$ cat src/rtl/board_draw_sched.sv
// rtl/board_draw_sched.sv - sequences the tile plotter over the 8x8 Othello board
// Define CURSOR_OVERLAY_EN to overlay the cursor outline tile on the cursor cell.
module board_draw_sched #(
    parameter int         TILE = 12,
    parameter logic [7:0] X0   = 8'd16,
    parameter logic [6:0] Y0   = 7'd12
) (
    input  logic       clock,
    input  logic       resetn,
    input  logic       redraw_req,
    input  logic       cell_req,
    input  logic [2:0] cell_row,
    input  logic [2:0] cell_col,
    input  logic [2:0] cursor_row,
    input  logic [2:0] cursor_col,
    output logic [5:0] board_addr,
    input  logic [1:0] board_data,
    output logic       tile_start,
    output logic [7:0] tile_x,
    output logic [6:0] tile_y,
    output logic [1:0] tile_select,
    input  logic       tile_done,
    output logic       busy,
    output logic       frame_done
);
    localparam logic [7:0] TILE8 = 8'(TILE);

    typedef enum logic [2:0] {
        S_IDLE     = 3'd0,
        S_FETCH    = 3'd1,
        S_DATA     = 3'd2,
        S_START    = 3'd3,
        S_WAIT     = 3'd4,
        S_NEXT     = 3'd5
`ifdef CURSOR_OVERLAY_EN
        ,
        S_OVL      = 3'd6,
        S_OVL_WAIT = 3'd7
`endif
    } state_t;

    state_t     r_state;
    state_t     w_next_state;
    logic       r_pend_full;
    logic       r_pend_cell;
    logic [2:0] r_cap_row;
    logic [2:0] r_cap_col;
    logic [2:0] r_row;
    logic [2:0] r_col;
    logic       r_full_job;
    logic [7:0] r_x;
    logic [6:0] r_y;
    logic [1:0] r_sel;

    logic       w_accept_full;
    logic       w_accept_cell;
    logic       w_last;
    logic [7:0] w_col_px;
    logic [7:0] w_row_px;
    logic [7:0] w_x;
    logic [7:0] w_y_sum;
    logic [1:0] w_sel_map;
    logic       w_unused_bits;

    // Full redraw outranks a cell update and makes the pending cell redundant.
    assign w_accept_full = (r_state == S_IDLE) && r_pend_full;
    assign w_accept_cell = (r_state == S_IDLE) && !r_pend_full && r_pend_cell;
    assign w_last        = r_full_job ? ({r_row, r_col} == 6'h3f) : 1'b1;

    assign w_col_px = {5'd0, r_col} * TILE8;
    assign w_row_px = {5'd0, r_row} * TILE8;
    assign w_x      = X0 + w_col_px;
    assign w_y_sum  = {1'b0, Y0} + w_row_px;
    assign w_unused_bits = w_y_sum[7] ^ (^{cursor_row, cursor_col});

    always_comb begin
        w_sel_map = 2'd0;
        case (board_data)
            2'b01:   w_sel_map = 2'd2;
            2'b10:   w_sel_map = 2'd3;
            default: w_sel_map = 2'd0;
        endcase
    end

    always_ff @(posedge clock or negedge resetn) begin
        if (!resetn) begin
            r_state     <= S_IDLE;
            r_pend_full <= 1'b0;
            r_pend_cell <= 1'b0;
            r_cap_row   <= 3'd0;
            r_cap_col   <= 3'd0;
            r_row       <= 3'd0;
            r_col       <= 3'd0;
            r_full_job  <= 1'b0;
            r_x         <= 8'd0;
            r_y         <= 7'd0;
            r_sel       <= 2'd0;
        end else begin
            r_state     <= w_next_state;
            r_pend_full <= (r_pend_full & ~w_accept_full) | redraw_req;
            r_pend_cell <= (r_pend_cell & ~(w_accept_full | w_accept_cell)) | cell_req;
            if (cell_req) begin
                r_cap_row <= cell_row;
                r_cap_col <= cell_col;
            end
            if (w_accept_full) begin
                r_full_job <= 1'b1;
                r_row      <= 3'd0;
                r_col      <= 3'd0;
            end else if (w_accept_cell) begin
                r_full_job <= 1'b0;
                r_row      <= r_cap_row;
                r_col      <= r_cap_col;
            end else if (r_state == S_NEXT && !w_last) begin
                {r_row, r_col} <= {r_row, r_col} + 6'd1;
            end
            if (r_state == S_DATA) begin
                r_x   <= w_x;
                r_y   <= w_y_sum[6:0];
                r_sel <= w_sel_map;
            end
        end
    end

    always_comb begin
        w_next_state = r_state;
        tile_start   = 1'b0;
        frame_done   = 1'b0;
        case (r_state)
            S_IDLE:  if (r_pend_full || r_pend_cell) w_next_state = S_FETCH;
            S_FETCH: w_next_state = S_DATA;
            S_DATA:  w_next_state = S_START;
            S_START: begin
                tile_start   = 1'b1;
                w_next_state = S_WAIT;
            end
            S_WAIT: begin
                if (tile_done) begin
`ifdef CURSOR_OVERLAY_EN
                    if ({r_row, r_col} == {cursor_row, cursor_col})
                        w_next_state = S_OVL;
                    else
                        w_next_state = S_NEXT;
`else
                    w_next_state = S_NEXT;
`endif
                end
            end
`ifdef CURSOR_OVERLAY_EN
            S_OVL: begin
                tile_start   = 1'b1;
                w_next_state = S_OVL_WAIT;
            end
            S_OVL_WAIT: if (tile_done) w_next_state = S_NEXT;
`endif
            S_NEXT: begin
                if (w_last) begin
                    frame_done   = 1'b1;
                    w_next_state = S_IDLE;
                end else begin
                    w_next_state = S_FETCH;
                end
            end
            default: w_next_state = S_IDLE;
        endcase
    end

    always_comb begin
        tile_select = r_sel;
`ifdef CURSOR_OVERLAY_EN
        if (r_state == S_OVL || r_state == S_OVL_WAIT) tile_select = 2'd1;
`endif
    end

    assign board_addr = {r_row, r_col};
    assign tile_x     = r_x;
    assign tile_y     = r_y;
    assign busy       = (r_state != S_IDLE);

endmodule

$ cat config.mk
export PLATFORM = asap7
export DESIGN_NAME = board_draw_sched
export DESIGN_NICKNAME = d
export VERILOG_FILES = /design/src/rtl/board_draw_sched.sv
export SDC_FILE = /design/constraint.sdc
export NUM_CORES = 1
export LEC_CHECK = 0
export BUFFER_PORTS_ARGS = -buffer_cell BUFx2_ASAP7_75t_R
export CAP_MARGIN = 20
export CORE_MARGIN = 2
export CORE_UTILIZATION = 49
export CORNER = BC
export CTS_CLUSTER_DIAMETER = 40
export DETAILED_ROUTE_END_ITERATION = 12
export PLACE_DENSITY = 0.78
export SYNTH_ARGS = -nofsm -noshare
export SYNTH_HDL_FRONTEND = slang
export SYNTH_SLANG_ARGS = --single-unit
$ cat constraint.sdc
# times in ps, capacitances in fF
create_clock -name clock -period 150 [get_ports clock]
set_input_delay 15 -clock clock [delete_from_list [all_inputs] [get_ports clock]]
set_output_delay 15 -clock clock [all_outputs]
set_load 1 [all_outputs]
$ cat asap7_excerpts/config.mk
# From asap7/config.mk (excerpt)
# The design's config.mk overrides what is set with ?=.
export DONT_USE_CELLS          = *x1p*_ASAP7* *xp*_ASAP7*
export DONT_USE_CELLS          += SDF* ICG*
export PLACE_DENSITY ?= 0.60
export MIN_ROUTING_LAYER       ?= M2
export MIN_CLK_ROUTING_LAYER   ?= M4
export MAX_ROUTING_LAYER       ?= M7
$ cat asap7_excerpts/tech.lef
# From asap7/lef/asap7_tech_1x_201209.lef (excerpt)
LAYER M2
  TYPE ROUTING ;
  DIRECTION HORIZONTAL ;
  WIDTH 0.018 ;
  PITCH 0.045 0.036 ;
END M2
LAYER M3
  TYPE ROUTING ;
  DIRECTION VERTICAL ;
  PITCH 0.036 ;
  WIDTH 0.018 ;
END M3
LAYER M4
  TYPE ROUTING ;
  DIRECTION HORIZONTAL ;
  PITCH 0.048 ;
  WIDTH 0.024 ;
END M4
LAYER M5
  TYPE ROUTING ;
  DIRECTION VERTICAL ;
  PITCH 0.048 ;
  WIDTH 0.024 ;
END M5
LAYER M6
  TYPE ROUTING ;
  DIRECTION HORIZONTAL ;
  PITCH 0.064 ;
  WIDTH 0.032 ;
END M6
LAYER M7
  TYPE ROUTING ;
  DIRECTION VERTICAL ;
  PITCH 0.064 ;
  WIDTH 0.032 ;
  TYPE ROUTING ;
  DIRECTION VERTICAL ;
END M7
# From asap7/lef/asap7sc7p5t_28_R_1x_220121a.lef (excerpt)
SITE asap7sc7p5t
  CLASS CORE ;
  SIZE 0.054 BY 0.270 ;
END asap7sc7p5t
$ cat asap7_excerpts/setRC.tcl
# From asap7/setRC.tcl (excerpt)
# Resistance in kohm and capacitance in fF, per um of wire. Final timing uses extracted values instead.
set_layer_rc -layer M2 -resistance 4.62311E-02 -capacitance 1.84542E-01
set_layer_rc -layer M3 -resistance 3.63251E-02 -capacitance 1.53955E-01
set_layer_rc -layer M4 -resistance 2.03083E-02 -capacitance 1.89434E-01
set_layer_rc -layer M5 -resistance 1.93005E-02 -capacitance 1.71593E-01
set_layer_rc -layer M6 -resistance 1.18619E-02 -capacitance 1.76146E-01
set_layer_rc -layer M7 -resistance 1.25311E-02 -capacitance 1.47030E-01
set_wire_rc -signal -resistance 3.23151E-02 -capacitance 1.73323E-01
set_wire_rc -clock -resistance 5.13971E-02 -capacitance 1.44549E-01
$ cat asap7_excerpts/cells.lib
/* Parts of the Liberty data used for synthesis and timing (excerpt, values as in the source). It
   holds, for a selection of cell families, the type with the most instances after synthesis (run
   1). Some cells of the worst setup path after synthesis (run 1) are included. Delay tables are
   given for some arcs of that path. The other tables are samples, cut to their first index points.
   All files have the units and conditions of the first. Other cells, attributes and tables are
   omitted. */
/* asap7/lib/NLDM/asap7sc7p5t_AO_RVT_FF_nldm_211120.lib.gz */
library (asap7sc7p5t_AO_RVT_FF_nldm_211120) {
  delay_model : table_lookup;
  capacitive_load_unit (1,ff);
  leakage_power_unit : "1pW";
  time_unit : "1ps";
  voltage_unit : "1V";
  nom_temperature : 0;
  nom_voltage : 0.77;
  operating_conditions (PVT_0P77V_0C) {
    process : 1;
    temperature : 0;
    voltage : 0.77;
  }
  cell (AO21x1_ASAP7_75t_R) {
    area : 0.08748;
    leakage_power () {
      value : 82.0151;
    }
    pin (Y) {
      direction : output;
      function : "(A1 * A2) + (B)";
      max_capacitance : 46.08;
    }
    pin (A1) {
      direction : input;
      capacitance : 0.620008;
    }
    pin (A2) {
      direction : input;
      capacitance : 0.634173;
    }
    pin (B) {
      direction : input;
      capacitance : 0.634463;
    }
  }
}
/* asap7/lib/NLDM/asap7sc7p5t_INVBUF_RVT_FF_nldm_220122.lib.gz */
library (asap7sc7p5t_INVBUF_RVT_FF_nldm_211120) {
  lu_table_template (delay_template_7x7_x1) {
    variable_1 : input_net_transition;
    variable_2 : total_output_net_capacitance;
  }
  power_lut_template (power_template_7x7_x1) {
    variable_1 : input_transition_time;
    variable_2 : total_output_net_capacitance;
  }
  cell (BUFx2_ASAP7_75t_R) {
    area : 0.0729;
    pin (Y) {
      direction : output;
      function : "A";
      max_capacitance : 92.16;
      timing () {
        related_pin : "A";
        timing_sense : positive_unate;
        timing_type : combinational;
        cell_rise (delay_template_7x7_x1) {
          index_1 ("5, 10, 20, 40, 80, 160, 320");
          index_2 ("1.44, 2.88, 5.76, 11.52, 23.04, 46.08, 92.16");
          values ( \
            "12.833, 15.1458, 19.2469, 27.0069, 42.2618, 72.6543, 133.354", \
            "14.375, 16.6819, 20.7855, 28.5441, 43.7948, 74.1835, 134.892", \
            "17.1077, 19.4002, 23.4934, 31.2509, 46.5124, 76.8973, 137.61", \
            "20.8177, 23.184, 27.2907, 35.1222, 50.3904, 80.7705, 141.482", \
            "25.6039, 28.1015, 32.3042, 40.0777, 55.4388, 85.8452, 146.558", \
            "31.6728, 34.398, 38.8072, 46.5747, 61.8341, 92.0182, 152.527", \
            "38.4882, 41.6179, 46.4592, 54.3858, 69.8277, 100.137, 160.306" \
          );
        }
      }
    }
    pin (A) {
      direction : input;
      capacitance : 0.577042;
    }
  }
  cell (INVx1_ASAP7_75t_R) {
    area : 0.04374;
    leakage_power () {
      value : 32.6162;
    }
    pin (Y) {
      direction : output;
      function : "!A";
      max_capacitance : 46.08;
      internal_power () {
        related_pin : "A";
        rise_power (power_template_7x7_x1) {
          index_1 ("5, 10");
          index_2 ("0.72, 1.44, 2.88");
          values ( \
            "0.156114, 0.160783, 0.164614", \
            "0.150311, 0.153121, 0.155965" \
          );
        }
      }
    }
    pin (A) {
      direction : input;
      capacitance : 0.683716;
    }
  }
}
/* asap7/lib/NLDM/asap7sc7p5t_SIMPLE_RVT_FF_nldm_211120.lib.gz */
library (asap7sc7p5t_SIMPLE_RVT_FF_nldm_250407) {
  lu_table_template (delay_template_7x7) {
    variable_1 : input_net_transition;
    variable_2 : total_output_net_capacitance;
  }
  cell (OR2x2_ASAP7_75t_R) {
    area : 0.08748;
    pin (Y) {
      direction : output;
      function : "(A) + (B)";
      max_capacitance : 92.16;
      timing () {
        related_pin : "B";
        timing_sense : positive_unate;
        timing_type : combinational;
        cell_rise (delay_template_7x7) {
          index_1 ("5, 10, 20, 40, 80, 160, 320");
          index_2 ("1.44, 2.88, 5.76, 11.52, 23.04, 46.08, 92.16");
          values ( \
            "13.5232, 15.8733, 20.0137, 27.7897, 43.0677, 73.4896, 134.273", \
            "15.043, 17.3886, 21.5341, 29.3215, 44.5975, 75.0388, 135.819", \
            "17.8193, 20.1622, 24.3099, 32.0981, 47.3896, 77.8063, 138.588", \
            "21.6832, 24.0893, 28.3038, 36.1642, 51.4196, 81.8846, 142.66", \
            "26.7702, 29.2902, 33.576, 41.4152, 56.7025, 87.1543, 147.935", \
            "33.2783, 36.071, 40.5396, 48.4281, 63.6392, 94.0728, 154.962", \
            "41.3801, 44.5787, 49.4787, 57.5926, 72.8219, 103.213, 164.019" \
          );
        }
      }
    }
    pin (A) {
      direction : input;
      capacitance : 0.574119;
    }
    pin (B) {
      direction : input;
      capacitance : 0.572042;
    }
  }
}
/* asap7/lib/NLDM/asap7sc7p5t_SEQ_RVT_FF_nldm_220123.lib */
library (asap7sc7p5t_SEQ_RVT_FF_nldm_220123) {
  lu_table_template (delay_template_7x7) {
    variable_1 : input_net_transition;
    variable_2 : total_output_net_capacitance;
  }
  power_lut_template (passive_power_template_7x1) {
    variable_1 : input_transition_time;
  }
  cell (DFFASRHQNx1_ASAP7_75t_R) {
    area : 0.37908;
    leakage_power () {
      value : 190.671;
    }
    pin (QN) {
      direction : output;
      function : "IQN";
      max_capacitance : 46.08;
      timing () {
        related_pin : "CLK";
        timing_sense : non_unate;
        timing_type : rising_edge;
        cell_fall (delay_template_7x7) {
          index_1 ("5, 10, 20, 40, 80, 160, 320");
          index_2 ("0.72, 1.44, 2.88, 5.76, 11.52, 23.04, 46.08");
          values ( \
            "36.5224, 40.4407, 46.7566, 56.3899, 71.9257, 99.6584, 153.253", \
            "38.0546, 41.9779, 48.2945, 57.9249, 73.4601, 101.169, 154.744", \
            "40.8568, 44.7739, 51.0991, 60.73, 76.2625, 103.966, 157.508", \
            "45.0069, 48.9207, 55.2367, 64.8754, 80.4174, 108.155, 161.747", \
            "50.5199, 54.4289, 60.7485, 70.3828, 85.9414, 113.695, 167.257", \
            "57.7569, 61.6462, 67.9493, 77.5765, 93.1119, 120.851, 174.49", \
            "66.8251, 70.6945, 76.9778, 86.5942, 102.135, 129.85, 183.41" \
          );
        }
      }
    }
    pin (CLK) {
      direction : input;
      capacitance : 0.503152;
      internal_power () {
        when : "(!D * !RESETN * !SETN * !QN)";
        rise_power (passive_power_template_7x1) {
          index_1 ("5, 10, 20");
          values ( \
            "0.3345, 0.32966, 0.324972" \
          );
        }
      }
    }
    pin (D) {
      direction : input;
      capacitance : 0.623429;
    }
    pin (RESETN) {
      direction : input;
      capacitance : 0.802909;
    }
    pin (SETN) {
      direction : input;
      capacitance : 1.16446;
    }
    ff (IQN,IQNN) {
      clear : "!SETN";
      clocked_on : "CLK";
      next_state : "!D";
      preset : "!RESETN";
    }
  }
}
Word-level counts from Yosys, hierarchy flattened
Cells that the tools add are included.
{ "classes": {"n_addsub": 3, "multipliers": 2, "eq_ne": 10, "mux": 17, "bitwise_logic": 7, "n_reduce_logical": 12} }
{ "ops": {"columns": ["cell", "count"], "rows": [
  ["2-to-1 mux 3 bit", 8],
  ["one-hot mux 3 bit (6 select lines)", 1],
  ["multiplier 3 x 2 -> 5 bit, second input constant", 2],
  ["adder 5 x 7 -> 8 bit, first input constant", 1],
  ["adder 4 x 7 -> 7 bit, first input constant", 1],
  ["2-to-1 mux 1 bit", 7],
  ["adder 6 x 1 -> 6 bit, second input constant", 1],
  ["equality test 3 x 2 -> 1 bit, second input constant", 2],
  ["equality test 3 bit, second input constant", 2],
  ["equality test 6 bit, second input constant", 1],
  ["nonzero test 3 bit", 2],
  ["logical AND 1 bit", 4],
  ["one-hot mux 2 bit (2 select lines)", 1],
  ["equality test 3 x 1 -> 1 bit, second input constant", 1],
  ["zero test 3 bit", 1],
  ["bitwise OR 1 bit", 3],
  ["AND 1 bit", 2],
  ["equality test 2 x 1 -> 1 bit, second input constant", 1],
  ["equality test 2 bit, second input constant", 1],
  ["zero test 1 bit", 2],
  ["!= test 2 x 1 -> 1 bit, second input constant", 1],
  ["!= test 2 bit, second input constant", 1],
  ["NOT 1 bit", 2],
  ["AND reduction 2 bit", 1],
  ["other kinds (2)", 2]
]} }
{ "word_totals": {"regBits": 35, "output_inout_bits": 26, "elab_cells": 62} }

Logic depth before layout (Yosys ltp)
Gate-level depths: netlist (run 1).
{ "depth": {"word_depth": 7, "mapped_depth": 6} }

Worst setup path before layout (run 1)
No wires, ideal clock.
{ "synth_path": {"kind": "reg-to-reg", "start": "register r_state[2]", "end": "register r_y[4], in the netlist tile_y[4]", "setup_time_ps": 14.7, "t_arrival_ps": 151.4, "t_required_ps": 135.3, "path_slack_ps": -16.1, "path_stages_with_launch": 6, "n_path_buf": 1, "cell_sequence": "DFFASRHQNx1 > NAND2x1 > OR2x2 > BUFx2 > OR3x1 > OA21x2"} }
{ "synth_via": {"elab_chain_cells": 1} }
{ "synth_lines": {"columns": ["item", "line_no", "source"], "rows": [
  ["start, declared", "42", "state_t r_state;"],
  ["start signal, assigned", "99", "r_state <= w_next_state;"],
  ["equality test 3 x 2 -> 1 bit", "117", "if (r_state == S_DATA) begin"],
  ["end signal, assigned", "119", "r_y <= w_y_sum[6:0];"],
  ["end, declared", "52", "logic [6:0] r_y;"]
]} }
Every way passes these cells.
A chain may end at the register's enable or synchronous reset.

Worst setup path in the final report (run 1)
{ "layout_path": {"start": "register r_row[1]", "end": "output port frame_done"} }
{ "layout_via": {"elab_chain_cells": 4} }
{ "layout_lines": {"columns": ["item", "line_no", "source"], "rows": [
  ["start, declared", "48", "logic [2:0] r_row;"],
  ["start signal, assigned", "112", "r_row <= r_cap_row;"],
  ["start signal, assigned", "115", "{r_row, r_col} <= {r_row, r_col} + 6'd1;"],
  ["equality test 6 bit", "68", "assign w_last = r_full_job ? ({r_row, r_col} == 6'h3f) : 1'b1;"],
  ["2-to-1 mux 1 bit", "68", null],
  ["2-to-1 mux 1 bit", "157", "if (w_last) begin"],
  ["2-to-1 mux 1 bit", "129", "case (r_state)"],
  ["end, declared", "24", "output logic frame_done"]
]} }
Every way passes these cells.

Use of the excerpt's cells after synthesis (run 1)
{ "synth_cells_by_type": {"columns": ["cell", "count", "total_area_um2"], "rows": [
  ["INVx1", 32, 1.400],
  ["DFFASRHQNx1", 30, 11.372],
  ["AO21x1", 16, 1.400],
  ["BUFx2", 10, 0.729],
  ["OR2x2", 3, 0.262],
  ["types not in the excerpt (24)", 84, 8.952],
  ["all cells", 175, 24.115]
]} }

Worst setup path after synthesis (run 1), arc by arc
No wires, ideal clock.
{ "synth_launch": {"kind": "reg-to-reg", "launch_clk_at_ps": 0.0} }
{ "synth_path_arcs": {"columns": ["cell", "pins", "edges", "in_slew_ps", "fanout", "load_fF", "cell_delay_ps"], "rows": [
  ["DFFASRHQNx1", "CLK -> QN", "rise -> fall", 0.0, 7, 5.25, 53.1],
  ["NAND2x1", "A -> Y", "fall -> rise", 38.0, 6, 4.18, 28.1],
  ["OR2x2", "B -> Y", "rise -> rise", 35.4, 1, 0.58, 19.4],
  ["BUFx2", "A -> Y", "rise -> rise", 6.3, 10, 7.49, 22.0],
  ["OR3x1", "A -> Y", "rise -> rise", 25.0, 1, 0.64, 13.7],
  ["OA21x2", "B -> Y", "rise -> rise", 6.8, 1, 0.62, 15.1]
]} }
{ "synth_path_end": {"t_arrival_ps": 151.4, "t_required_ps": 135.3, "path_slack_ps": -16.1} }

==> results of run 1 <==
==> critical path: cells and delay by family, from the launching register on <==
family / cells / cell delay [ps]
simple gates: 2 / 57
compound gates: 1 / 13
buf+inv: 1 / 12
flops: 1 / 45
==> area by class of cell <==
type,count,share of cell area [%]
tie cells,35,4.40
well taps,50,4.19
repair buffers,80,20.2
multi-input cells,99,31.6
flip-flops and latches,30,32.6
clock buffers,8,2.43
inverters,33,4.52
==> registers in the layout, indices dropped and copies added (netlist names) <==
register     count
r_state          3
tile_y           5
r_cap_col        3
r_pend_full      1
r_full_job       1
tile_select      2
tile_x           5
r_cap_row        3
r_row            3
r_pend_cell      1
r_col            3
==> what timing repair did <==
action | 4_1_cts | 5_1_grt
setup buffers | 14 | 5
cloned | 1 | 0
setup endpoints to repair | 17 | 28
pin swaps | 14 | 8
resized for setup | 28 | 9
hold endpoints to repair | 38 | 1
hold buffers | 15 | 1
==> path summary, 6_finish.rpt <==
check,to,depth (start not counted)
worst max-delay path,frame_done,4
worst min-delay path,tile_select[0],2
worst max register to register,r_row[1],6
worst min register to register,tile_y[3],2
max in group asynchronous,r_state[0],2
min in group clock,tile_select[0],4
==> logic make-up after synthesis <==
kind of cell    count (synthesis)  share of synthesized area [%]
simple gates                   50                           19.1
buf+inv                        45                           10.1
compound gates                 44                           20.6
flops                          30                           47.2
xor+xnor                        4                           2.66
other cells                     2                          0.363
==> Yosys cell counts (3+ instances only) <==
| library cell | count | area, um2 |
|---|---|---|
| AO221x1 | 4 | 0.583 |
| OA21x2 | 11 | 1.12 |
| NAND2x1 | 7 | 0.612 |
| OR3x1 | 9 | 0.787 |
| AND3x1 | 8 | 0.700 |
| OR2x2 | 3 | 0.262 |
| BUFx2 | 10 | 0.729 |
| DFFASRHQNx1 | 30 | 11.4 |
| OA211x2 | 4 | 0.467 |
| OAI21x1 | 3 | 0.350 |
| NOR2x1 | 7 | 0.612 |
| AND2x2 | 8 | 0.700 |
| AO21x1 | 16 | 1.40 |
| AND4x1 | 4 | 0.408 |
| INVx1 | 32 | 1.40 |
==> metal layers <==
metal,vias up,wire length (um)
M7,-,0
M2,1074,189
M3,102,297
M4,23,54
M5,0,17
M6,0,0
M1,758,-
==> stage by stage <==
step / cells / worst slack, ps / instance area (um2) / util, % / setup TNS, ps
2_1_floorplan: 208 / -15.2 / 25.7 / - / -131
3_3_place_gp: 295 / -11.6 / 29.9 / 64.2 / -65.2
3_5_place_dp: 295 / -14.9 / 29.9 / 64.2 / -101
4_1_cts: 332 / -29.8 / 34.2 / 73.3 / -273
5_1_grt: 335 / -35.3 / 34.8 / 74.7 / -489
6_report: 335 / -30.1 / 34.8 / 74.7 / -385
==> where the power goes <==
group	internal (W)	switching, W	total, W
clock	0.000128	0.000105	0.000233
sequential	0.000444	0.0000662	0.000510
combinational	0.000657	0.000509	0.00117
==> reports/metrics.csv, run 1 <==
stage,metric,value,unit
synthesis,synth_cell_types,29,
synthesis,ys.flop_type,DFFASRHQNx1,
setup_path,crit_start,r_row[1],
grt,grt.m3_usage,12.9,%
layout,antenna_cells,0,
setup_path,r2r_slack,-24,ps
worst_hold_path,hold_class,input pin to asynchronous set/reset pin,
setup_path,r2r-start,r_state[0],
flow_run,maxCapViolCount,0,
synthesis,ys_ff_latch,30,
timing,max_slew.worst_pin.slew,96.4,ps
setup_path,worstPathCellList,"OR5x1, OAI21x1, AND2x2, BUFx3",
power,power,0.00191,W
timing,fin_crit,180,ps
grt,grt_max_degree,31,
floorplan,rows,25,
timing,drv_slew,0,
timing,relSlewSlack,69.9,%
clock_network,cts_root_buf,BUFx2,
clock_network,clk_path_buf_depth,2,
clock_network,cts.sinks,30,
layout,most-common-layout-cells,"51 x BUFx2, 30 x DFFASRHQNx1, 30 x TIEHIx1, 28 x INVx1, 23 x BUFx3",
layout,layout.nets,303,
route,vias_per_cell,5.84,
floorplan,start_util,51.7,%
timing,clock.fmax,5550,MHz
layout,drive_above_1_share,47.0,%
power,vdd_ir_drop_max,0.0121,V
layout,fillers,246,
clock_network,htree_num_levels,2,
layout,multi_input_area,11.0,um2
setup_path,criticalPathCategory,register to output pin,
timing,rsz0062_at_grt,yes,
place,hpwl,393,um
setup_path,cp_max_fo,2,
grt,gr-usage-m2,10.1,%
synthesis,yosysSeqAreaShare,47.2,%
grt,grt_pass1_vias,1858,
route,post_drt_wl_per_cell,1.67,um
status,status,finished with violations,
place,io_buffers,33,
setup_path,cp_slowest_stage_delay,45,ps
timing,whs,1.12,ps
route,dr.pass1.iters,4,
synthesis,synth_area,24.1,um2
clock_network,clkTransAtPathRegs,23,ps
setup_path,worstPathArrival,165,ps
synthesis,synthCells,175,
route,drc,0,
timing,worst_slack,-30.1,ps
clock_network,clock_latency,37,ps
place,gp_congestion,0.521,
floorplan,coreArea,46.7,um2
grt,busiest_layer,M3,
floorplan,die_area,121,um2
timing,finClkSkew,2.68,ps
setup_path,cp.required,135,ps
setup_path,critPathCaptureType,output pin,
grt,track_usage,5.67,%
layout,final-seq-area,11.4,um2
route,via_count,1957,
floorplan,die-height,11.0,um
status,violations,setup timing,
timing,setup_viol_count_final,23,
power,p_per_area,54800,nW/um2
grt,overflow,0,
floorplan,boundaryPins,45,
route,drt_iter0_drc,42,
floorplan,die_x,11.0,um
route,ant_nets,0,
synthesis,syn-mean-instance-area,0.138,um2
route,wirelength,559,um
grt,grt_pass1_wl,888,um
synthesis,async_flop_share,100,%
clock_network,cts_tree,built,
layout,final_common_cell,BUFx2,
timing,period_share,120,%
layout,area_growth,44.4,%
synthesis,ys_warn_count,1,
setup_path,start_kind,register,
clock_network,numCtsBuffers,5,
setup_path,cpMaxStageDelayCell,DFFASRHQNx1,
timing,hold_viol_final,0,
grt,grt_util_m4,2.62,%
power,p_leak,19.7,nW
Power figures use the tool's default switching activity.
==> inputs of run 2 (changes only) <==
--- a/config.mk
+++ b/config.mk
@@ -13,6 +13,7 @@
 export CTS_CLUSTER_DIAMETER = 40
 export DETAILED_ROUTE_END_ITERATION = 12
 export PLACE_DENSITY = 0.78
+export SKIP_CTS_REPAIR_TIMING = 1
 export SYNTH_ARGS = -nofsm -noshare
 export SYNTH_HDL_FRONTEND = slang
 export SYNTH_SLANG_ARGS = --single-unit
==> run 2 against run 1 <==
The flow still finishes with violations (setup timing). Sequential share of layout area increased by 0.77 points. Wire length fell by 4.1%. Cell area down 2.3%. Final cell count shrank 0.90%. Highest routed layer unchanged. Hold slack worse by 0.062 ps. Sequential cell count stayed put. Clock-buffer cell count is the same. Clock power about the same. Critical path type unchanged. Maximum frequency down 1.6%. Via count fell by 1.8%. Sequential power about the same. Register-to-register slack about the same.
==> reports/metrics.csv, run 2 (synthesis results as in run 1) <==
stage,metric,value,unit,change
setup_path,r2r_slack,-23,ps,was -24 ps
route,drt_iter0_drc,39,,was 42
timing,relSlewSlack,69.8,%,was 69.9%
timing,clock.fmax,5470,MHz,was 5550 MHz
timing,period_share,122,%,was 120%
layout,fillers,258,,was 246
clock_network,htree_num_levels,2,,unchanged
setup_path,r2r-start,r_state[0],,unchanged
floorplan,die_area,121,um2,unchanged
grt,grt_pass1_wl,774,um,was 888 um
floorplan,rows,25,,unchanged
power,switching_share,35.8,%,was 35.6%
clock_network,clock_latency,37,ps,about the same
grt,track_usage,4.92,%,was 5.67%
power,p_leak,18.5,nW,was 19.7 nW
power,p_per_area,53700,nW/um2,"was 54,800 nW/um2"
timing,worst_slack,-32.9,ps,was -30.1 ps
route,wirelength,536,um,was 559 um
layout,area_growth,41.1,%,was 44.4%
clock_network,cts_tree,built,,unchanged
place,hpwl,393,um,unchanged
place,dp_cells,295,,unchanged
worst_hold_path,hold_class,input pin to asynchronous set/reset pin,,unchanged
clock_network,cts.sinks,30,,unchanged
route,via_count,1922,,"was 1,957"
route,drc,0,,unchanged
timing,setup_viol_count_final,19,,was 23
route,vias_per_cell,5.79,,was 5.84
route,post_drt_wl_per_cell,1.61,um,was 1.67 um
power,p_int,0.00117,W,was 0.00123 W
clock_network,clkTransAtPathRegs,22,ps,was 23 ps
floorplan,boundaryPins,45,,unchanged
setup_path,cp.required,135,ps,about the same
timing,finClkSkew,2.64,ps,was 2.68 ps
grt,grt_pass1_vias,1646,,"was 1,858"
floorplan,coreArea,46.7,um2,unchanged
floorplan,die-height,11.0,um,unchanged
power,power.share.sequential,28.1,%,was 26.7%
place,place_ws,-14.9,ps,unchanged
setup_path,reg2reg_to,r_row[1],,unchanged
timing,hold_viol_final,0,,unchanged
setup_path,worstPathArrival,168,ps,was 165 ps
layout,most-common-layout-cells,"53 x BUFx2, 30 x DFFASRHQNx1, 30 x TIEHIx1, 27 x INVx1, 24 x BUFx3",,"was 51 x BUFx2, 30 x DFFASRHQNx1, 30 x TIEHIx1, 28 x INVx1, 23 x BUFx3"
setup_path,criticalPathCategory,register to output pin,,unchanged
setup_path,critPathCaptureType,output pin,,unchanged
floorplan,start_util,51.7,%,unchanged
grt,overflow,0,,unchanged
route,dr.pass1.iters,3,,was 4
clock_network,numCtsBuffers,5,,unchanged
flow_run,maxCapViolCount,0,,unchanged
power,clkPwrFrac,12.7,%,was 12.2%
clock_network,clk_path_buf_depth,2,,unchanged
timing,whs,1.06,ps,was 1.12 ps
power,vdd_ir_drop_max,0.0110,V,was 0.0121 V
route,ant_nets,0,,unchanged
timing,drv_slew,0,,unchanged
timing,fin_crit,183,ps,was 180 ps
layout,antenna_cells,0,,unchanged
floorplan,die_x,11.0,um,unchanged
layout,final_common_cell,BUFx2,,unchanged
clock_network,cts_root_buf,BUFx2,,unchanged
grt,grt_max_degree,31,,unchanged
layout,drive_above_1_share,46.5,%,was 47.0%
status,status,finished with violations,,unchanged
status,violations,setup timing,,unchanged
layout,fin_cells,332,,was 335
place,io_buffers,33,,unchanged
setup_path,cp_max_fo,3,,was 2
setup_path,start_kind,register,,unchanged
layout,layout.nets,300,,was 303
setup_path,reg2reg_depth,6,,unchanged
timing,rsz0062_at_grt,yes,,unchanged
place,gp_congestion,0.521,,unchanged
timing,max_slew.worst_pin.slew,96.5,ps,was 96.4 ps
power,comb_power_share,59.2,%,was 61.1%
power,p_sw,0.000654,W,was 0.000680 W
run 2: critical path: stages (launching register included):
cell and delay, ps:
DFFASRHQNx1 44, OR5x1 43, OAI21x1 15, AND2x2 16
BUFx3 12
run 2: how the worst max path moves through the flow:
stage                from    endpoint
4_1_cts        r_state[0]  frame_done
3_5_place_dp   r_state[0]    r_row[0]
2_1_floorplan    r_row[0]  r_state[0]
6_report         r_col[2]  frame_done
3_3_place_gp   r_state[0]    r_row[0]
5_1_grt          r_col[2]  frame_done
run 2: layer usage:
metal	wire, um	global-route usage (%)	part of all wire (%)
M2	186	9.47	35
M4	53	2.66	9.9
M5	15	1.48	2.8
M3	281	10.3	52
M6	0	0	0
M7	0	0	0
run 2: area by class of cell:
cell class | instances | area [um2] | area share, %
inverter | 33 | 1.59 | 4.67
tie | 35 | 1.53 | 4.50
tap | 50 | 1.46 | 4.28
sequential | 30 | 11.4 | 33.4
timing repair buffer | 77 | 6.37 | 18.7
clock buffer | 8 | 0.846 | 2.49
multi-input combinational | 99 | 10.9 | 31.9
run 2: through the flow:
stage               cell area (um2)  TNS, ps  power, W  util [%]
detailed placement             29.9     -101   0.00143      64.2
finish                         34.0     -247   0.00183      72.9
floorplan                      25.7     -131   0.00119         -
global route                   34.0     -324   0.00189      72.9
global placement               29.9    -65.2   0.00142      64.2
CTS                            30.8     -251   0.00165      66.0
run 2: power groups by stage:
| stage | clock network, W | logic, W | registers (W) |
|---|---|---|---|
| after floorplan | 0 | 0.000653 | 0.000533 |
| after global placement | 0 | 0.000895 | 0.000523 |
| after detailed placement | 0 | 0.000903 | 0.000526 |
| after CTS | 0.000232 | 0.000906 | 0.000517 |
| after global routing | 0.000243 | 0.00113 | 0.000519 |
| final | 0.000232 | 0.00108 | 0.000513 |
